$ cat src/rtl/cpu_step_tracer_if.sv
// Readback port of the step tracer: the display/UART side requests an entry/channel
// and receives registered data one cycle later.
interface cpu_step_tracer_if #(
  parameter int DATA_W = 32,
  parameter int NUM_CH = 4,
  parameter int DEPTH  = 16
);
  localparam int IDX_W = $clog2(DEPTH);
  localparam int CH_W  = (NUM_CH > 1) ? $clog2(NUM_CH) : 1;

  logic              rd_en;
  logic [IDX_W-1:0]  rd_idx;
  logic [CH_W-1:0]   rd_ch;
  logic [DATA_W-1:0] rd_data;
  logic              rd_valid;

  modport master (output rd_en, rd_idx, rd_ch, input rd_data, rd_valid);
  modport slave  (input rd_en, rd_idx, rd_ch, output rd_data, rd_valid);
endinterface

$ cat src/rtl/cpu_step_tracer.sv
// Single-step / free-run CPU clock-enable gate with PC breakpoint, per-step probe
// capture into a circular trace buffer, PC transition classification and readback.
//
// state    | meaning
// IDLE     | waiting for step_req or run_en
// ISSUE    | cpu_en pulse for one cycle
// CAPTURE  | probe sampled at the edge leaving this state
// HALT     | breakpoint hit; waits for run_en release
module cpu_step_tracer #(
  parameter int DATA_W  = 32,
  parameter int NUM_CH  = 4,
  parameter int DEPTH   = 16,
  parameter int PC_STEP = 4,
  parameter int CNT_W   = 16
) (
  input  logic                     clk,
  input  logic                     rst,
  input  logic                     step_req,
  input  logic                     run_en,
  input  logic                     brk_en,
  input  logic [DATA_W-1:0]        brk_pc,
  input  logic                     clr,
  input  logic [NUM_CH*DATA_W-1:0] probe,
  output logic                     cpu_en,
  output logic                     busy,
  output logic                     halted,
  output logic [1:0]               pc_class,
  output logic [CNT_W-1:0]         step_count,
  output logic [$clog2(DEPTH):0]   count,
  output logic                     overflow,
  cpu_step_tracer_if.slave         rd
);
  localparam int IDX_W = $clog2(DEPTH);
  localparam int CH_W  = (NUM_CH > 1) ? $clog2(NUM_CH) : 1;
  localparam logic [DATA_W-1:0]    PC_INC = DATA_W'(PC_STEP);
  localparam logic [IDX_W:0]       FULL   = (IDX_W+1)'(DEPTH);
  // One bit per encodable channel index; set for indices that name a real channel.
  localparam logic [2**CH_W-1:0]   CH_OK  = {(2**CH_W){1'b1}} >> (2**CH_W - NUM_CH);

  typedef enum logic [1:0] {S_IDLE, S_ISSUE, S_CAPTURE, S_HALT} state_t;

  state_t            state;
  logic              run_flag;
  logic [DATA_W-1:0] pc_now;
  logic              brk_hit;
  logic              capture;
  logic [IDX_W-1:0]  wr_ptr;
  logic [IDX_W-1:0]  oldest;
  logic [IDX_W-1:0]  rd_addr;
  logic              rd_in_range;
  logic [DATA_W-1:0] prev_pc;
  logic              prev_valid;
  logic [DATA_W-1:0] mem [DEPTH][NUM_CH];

  assign pc_now  = probe[DATA_W-1:0];
  assign brk_hit = brk_en && (pc_now == brk_pc);
  assign capture = (state == S_CAPTURE) && !clr;
  // When full, count's low bits are zero, so oldest collapses onto wr_ptr.
  assign oldest  = wr_ptr - count[IDX_W-1:0];
  assign rd_addr = oldest + rd.rd_idx;
  assign rd_in_range = ({1'b0, rd.rd_idx} < count) && CH_OK[rd.rd_ch];

  always_ff @(posedge clk) begin
    if (rst) begin
      state    <= S_IDLE;
      run_flag <= 1'b0;
      cpu_en   <= 1'b0;
      busy     <= 1'b0;
      halted   <= 1'b0;
    end else begin
      cpu_en <= 1'b0;
      case (state)
        S_IDLE: begin
          if (step_req) begin
            state    <= S_ISSUE;
            run_flag <= 1'b0;
            cpu_en   <= 1'b1;
            busy     <= 1'b1;
          end else if (run_en) begin
            state    <= S_ISSUE;
            run_flag <= 1'b1;
            cpu_en   <= 1'b1;
            busy     <= 1'b1;
          end
        end
        S_ISSUE: begin
          state <= S_CAPTURE;
          busy  <= 1'b1;
        end
        S_CAPTURE: begin
          if (brk_hit) begin
            state  <= S_HALT;
            busy   <= 1'b0;
            halted <= 1'b1;
          end else if (run_flag && run_en) begin
            state  <= S_ISSUE;
            cpu_en <= 1'b1;
            busy   <= 1'b1;
          end else begin
            state <= S_IDLE;
            busy  <= 1'b0;
          end
        end
        S_HALT: begin
          if (!run_en) begin
            state  <= S_IDLE;
            halted <= 1'b0;
          end
        end
        default: begin
          state  <= S_IDLE;
          busy   <= 1'b0;
          halted <= 1'b0;
        end
      endcase
    end
  end

  always_ff @(posedge clk) begin
    if (rst) begin
      wr_ptr     <= '0;
      count      <= '0;
      overflow   <= 1'b0;
      step_count <= '0;
      pc_class   <= 2'b00;
      prev_pc    <= '0;
      prev_valid <= 1'b0;
    end else if (clr) begin
      count      <= '0;
      overflow   <= 1'b0;
      step_count <= '0;
      prev_valid <= 1'b0;
    end else if (capture) begin
      wr_ptr     <= wr_ptr + 1'b1;
      step_count <= step_count + 1'b1;
      prev_pc    <= pc_now;
      prev_valid <= 1'b1;
      if (count == FULL) overflow <= 1'b1;
      else               count    <= count + 1'b1;
      if (!prev_valid)                    pc_class <= 2'b00;
      else if (pc_now == prev_pc + PC_INC) pc_class <= 2'b01;
      else if (pc_now == prev_pc)          pc_class <= 2'b11;
      else                                 pc_class <= 2'b10;
    end
  end

  always_ff @(posedge clk) begin
    if (capture && !rst) begin
      for (int k = 0; k < NUM_CH; k++) mem[wr_ptr][k] <= probe[k*DATA_W +: DATA_W];
    end
  end

  always_ff @(posedge clk) begin
    if (rst) begin
      rd.rd_valid <= 1'b0;
      rd.rd_data  <= '0;
    end else begin
      rd.rd_valid <= rd.rd_en;
      if (rd.rd_en) rd.rd_data <= rd_in_range ? mem[rd_addr][rd.rd_ch] : '0;
    end
  end
endmodule

$ cat src/flat_wrapper.sv
// flat-port wrapper written by rule: the top's interface ports become plain ports
module cpu_step_tracer_flat 
#(
  parameter int DATA_W  = 32,
  parameter int NUM_CH  = 4,
  parameter int DEPTH   = 16,
  parameter int PC_STEP = 4,
  parameter int CNT_W   = 16
)
  (clk, rst, step_req, run_en, brk_en, brk_pc, clr, probe, cpu_en, busy, halted, pc_class, step_count, count, overflow, rd_rd_en, rd_rd_idx, rd_rd_ch, rd_rd_data, rd_rd_valid);
  cpu_step_tracer_if #(.DATA_W(DATA_W), .NUM_CH(NUM_CH), .DEPTH(DEPTH)) rd_i ();
  input  logic clk;
  input  logic rst;
  input  logic step_req;
  input  logic run_en;
  input  logic brk_en;
  input  logic [DATA_W-1:0] brk_pc;
  input  logic clr;
  input  logic [NUM_CH*DATA_W-1:0] probe;
  output logic cpu_en;
  output logic busy;
  output logic halted;
  output logic [1:0] pc_class;
  output logic [CNT_W-1:0] step_count;
  output logic [$clog2(DEPTH):0] count;
  output logic overflow;
  input wire logic [$bits(rd_i.rd_en)-1:0] rd_rd_en;
  input wire logic [$bits(rd_i.rd_idx)-1:0] rd_rd_idx;
  input wire logic [$bits(rd_i.rd_ch)-1:0] rd_rd_ch;
  output wire logic [$bits(rd_i.rd_data)-1:0] rd_rd_data;
  output wire logic [$bits(rd_i.rd_valid)-1:0] rd_rd_valid;
  assign rd_i.rd_en = rd_rd_en;
  assign rd_i.rd_idx = rd_rd_idx;
  assign rd_i.rd_ch = rd_rd_ch;
  assign rd_rd_data = rd_i.rd_data;
  assign rd_rd_valid = rd_i.rd_valid;
  cpu_step_tracer #(.DATA_W(DATA_W), .NUM_CH(NUM_CH), .DEPTH(DEPTH), .PC_STEP(PC_STEP), .CNT_W(CNT_W)) u_core (.clk(clk), .rst(rst), .step_req(step_req), .run_en(run_en), .brk_en(brk_en), .brk_pc(brk_pc), .clr(clr), .probe(probe), .cpu_en(cpu_en), .busy(busy), .halted(halted), .pc_class(pc_class), .step_count(step_count), .count(count), .overflow(overflow), .rd(rd_i));
endmodule
$ cat config.mk
export PLATFORM = ihp-sg13g2
export DESIGN_NAME = cpu_step_tracer_flat
export DESIGN_NICKNAME = d
export VERILOG_FILES = /design/src/rtl/cpu_step_tracer_if.sv /design/src/rtl/cpu_step_tracer.sv /design/src/flat_wrapper.sv
export SDC_FILE = /design/constraint.sdc
export NUM_CORES = 2
export LEC_CHECK = 0
export ABC_AREA = 1
export BUFFER_PORTS_ARGS = -buffer_cell sg13g2_buf_2
export CORE_MARGIN = 22
export CORE_UTILIZATION = 45
export CTS_CLUSTER_SIZE = 5
export DETAILED_ROUTE_END_ITERATION = 10
export GPL_TIMING_DRIVEN = 0
export SLEW_MARGIN = 30
export SYNTH_ARGS = -nofsm -noshare
export SYNTH_HDL_FRONTEND = slang
export SYNTH_SLANG_ARGS = --single-unit
export TNS_END_PERCENT = 10
$ cat constraint.sdc
create_clock -name clk -period 3.15 [get_ports clk]
set_input_delay 0 -clock clk [delete_from_list [all_inputs] [get_ports clk]]
set_output_delay 0 -clock clk [all_outputs]
set_load 0.01 [all_outputs]
==> results.md <==
* Final net count at 16.5k
* Post-Syn Instances at 12.2k
* Antenna violations before repair at 23
* Wire length on Metal4 at 61.3 mm
* Distinct cell type count after synthesis at 38
* Die outline area at 479000 um2
* Prevailing post-synth register cell: dfrbpq_1
* Type of the setup path with the least slack: flip-flop to flip-flop
* P_leak at 12400 nW
* Number of failing hold endpoints at the final stage at 0
* Tap cell instance count at 0
* Detailed Place HPWL at 523 mm
* Startpoint of the most critical setup path: u_core.count[1]
* Die boundary width at 692 um
* Area contributors post-synth: dfrbpq_1 56%, o21ai_1 13%, nand2_1 10%, buf_1 4.3%, a21oi_1 4.1%
* Total number of vias at 102k
* Data required time of the critical path at 3.51 ns
* Metal2 WL at 279 mm
* Tcrit/Tclk final at 106%
* Total overflow reported by the global router at 0
* Dominant cell type by area after synthesis: dfrbpq_1
* Top cells by count, synth: 2678 x nand2_1, 2672 x o21ai_1, 2148 x dfrbpq_1
* Metal3 WL post-DR at 301 mm
* DRC violations left at 0
* Worst Setup End Kind: flip-flop
* Seq cells post-synth at 2148
* Critical path data arrival time at 3.69 ns
* Post-detailed-route count of antenna-violating nets at 0
* Clock buffer depth at 4
* Average vias per placed instance at 6.25
* Unrepaired setup endpoints after global routing: yes
* Layout Area Growth over Synthesis at 28.9%
* Synthesis Warnings at 1
* Area occupied by multi-input gates at 73700 um2
* Worst hold-check path type: primary input to flip-flop
* Maximum fanout count along the critical path at 8
* Area taken by flip-flops and latches at 105000 um2
* Die height at 692 um
* Number of clock sinks at 2148
* Average wire per cell in the routed design at 40.0 um
* Effective utilization at floorplan at 45.2%
* Clock insertion delay at the later pin of the skew report at 0.49 ns
* Number of search-and-repair iterations in the first detailed-routing pass at 5
* Post-layout power at 79.3 mW
* Global-route wire length before repair at 884 mm
* Final standard cell utilization of the core at 58.2%
* Final Critical Period at 3.34 ns
* Vias in the first global route at 97.1k
* Hold_sp: probe[71]
* Number of levels the H-tree was split into at 6
* Relative slew slack at 58.3%
* Post-synth top area share at 55.6%
* Number of buffers inserted during clock tree synthesis at 511
* Launching point of the worst reg2reg path: u_core.count[1]
* Fill cell count at 22.5k
* Worst IR Drop VDD at 23.8 mV
* Port Buffers at 215
* Count of final setup violators at 15
* Cell area after synthesis at 189000 um2
* Num ports at 233
* Pins over their fanout limit at 6
* CTS tree: done
* Most common cell in the netlist: nand2_1
* Final routed wirelength across all metal layers at 655 mm
* Max Clk Rate at 300 MHz
* Result of the run: complete, but fails checks
* Setup clock skew after layout at 0.0192 ns
* Maximum Capacitance Violations at 0
* Total Routing Usage GR at 16.9%
* Worst Slack Setup Final at -0.187 ns
* DP Worst Slack at -1.62 ns
* Pin count of the biggest net entering global routing at 17
* Mean instance size in the synthesized netlist at 15.5 um2
* Placer congestion estimate at 0.567
* Violated checks: fanout limit, setup timing
* Setup crit start kind: flip-flop
* Violation count after the first detailed-routing iteration at 9452
* CTS clk-pin slew, worst paths at 0.02 ns
* Total power per unit cell area at 325 nW/um2
* Hold WS at 0.204 ns
* Total core area at 419000 um2
* Sequential element share of the synthesized area at 55.6%
* Root buffer cell: buf_16
* Cell row count at 171
* Share of layout cells above drive strength 1 at 6.80%
* Worst-case register-to-register setup slack at -0.19 ns
* Worst-margin pin slew at 1.05 ns
* Count of final max-slew check failures at 0
## kinds of logic (layout without fill, tap and decap cells)
group	after synthesis	after routing	synth area share [%]
xor+xnor	56	56	0.430
simple gates	5104	5104	21.5
other cells	1	2181	0.00384
compound gates	3535	3535	17.0
buf+inv	1378	3331	5.43
flops	2148	2148	55.6
## state kept, by name, indices dropped and copies added, names as in the netlist, 2 cells and up
signal             cells
u_core.wr_ptr          4
u_core.step_count     16
u_core.pc_class        2
u_core.prev_pc        32
u_core.count           5
u_core.state           2
u_core.rd.rd_data     32
u_core.mem          2048
## worst max-delay path: stages, from the launching register on
cell      delay (ns)
dfrbpq_2        0.20
inv_4           0.04
nor2_2          0.07
nor2_2          0.05
xnor2_1         0.12
xnor2_1         0.12
inv_1           0.06
buf_1           0.07
nand2b_1        0.06
nand2_2         0.04
buf_8           0.11
buf_16          0.11
buf_4           0.16
buf_1           0.19
buf_1           0.29
o21ai_1         0.19
nor2_1          0.10
o21ai_1         0.07
nand3_1         0.13
nand3_1         0.53
nand3_1         0.35
a21oi_2         0.11
## cells in the final DEF (no fill, tap or decap), drive strengths merged, types with 2 or more instances in the layout
| cell | synthesis | routed |
|---|---|---|
| nand2b | 399 | 399 |
| nand3 | 702 | 702 |
| a221oi | 3 | 3 |
| nand4 | 16 | 16 |
| dlygate4sd3 | 0 | 143 |
| inv | 209 | 210 |
| nor2b | 786 | 786 |
| nand2 | 2683 | 2683 |
| a22oi | 2 | 2 |
| dfrbpq | 2148 | 2148 |
| or2 | 2 | 2 |
| tiehi | 1 | 2148 |
| buf | 1169 | 2977 |
| nor2 | 465 | 465 |
| a21oi | 857 | 857 |
| nor3 | 37 | 37 |
| xnor2 | 37 | 37 |
| o21ai | 2672 | 2672 |
| and2 | 3 | 3 |
| xor2 | 19 | 19 |
| antennanp | 0 | 33 |
| nor4 | 9 | 9 |
## path summary, 6_finish.rpt
kind / endpoint / depth (start not counted)
worst max-delay path: u_core.rd.rd_data[15] / 21
worst min-delay path: u_core.mem[12][39] / 4
worst max register to register: u_core.rd.rd_data[15] / 21
worst min register to register: u_core.mem[14][59] / 2
## per-stage QoR
step	setup TNS (ns)	area, um2	instances
finish	-0.925	244000	16400
global route	-3.84	244000	16300
CTS	-3.89	242000	16300
detailed placement	-90.39	214000	15600
global placement	-32.85	207000	14600
floorplan	0	205000	14400
## power breakdown
group | total, mW | switching (mW) | internal, mW
registers | 38.2 | 0.228 | 37.9
logic | 6.29 | 4.47 | 1.83
clock network | 34.8 | 10.5 | 24.3
total | 79.3 | 15.2 | 64.1
## final cells by class
| class | count | area share, % |
|---|---|---|
| Antenna cell | 33 | 0.0737 |
| Buffer | 1163 | 4.33 |
| Clock buffer | 529 | 9.84 |
| Clock inverter | 1 | 0.00298 |
| Inverter | 209 | 0.502 |
| Multi-Input combinational cell | 8695 | 30.2 |
| Sequential cell | 2148 | 43.2 |
| Tie cell | 2148 | 6.40 |
| Timing Repair Buffer | 1429 | 5.44 |
## per-layer routing
| layer | part of all wire (%) | track usage, % | vias up |
|---|---|---|---|
| Metal3 | 46 | 28.6 | 5421 |
| Metal1 | - | - | 48400 |
| Metal5 | 2.0 | 1.02 | - |
| Metal4 | 9.4 | 2.49 | 371 |
| Metal2 | 43 | 36.3 | 48000 |
## repair_timing
item / in CTS / in global routing
setup buffers: 58 / 27
cloned: 0 / 0
endpoints found under the setup margin: 32 / 38
hold endpoints to repair: 1013 / 1
pin swaps: 70 / 102
hold buffers: 143 / 1
resized for setup: 311 / 226
Power figures use the tool's default switching activity.
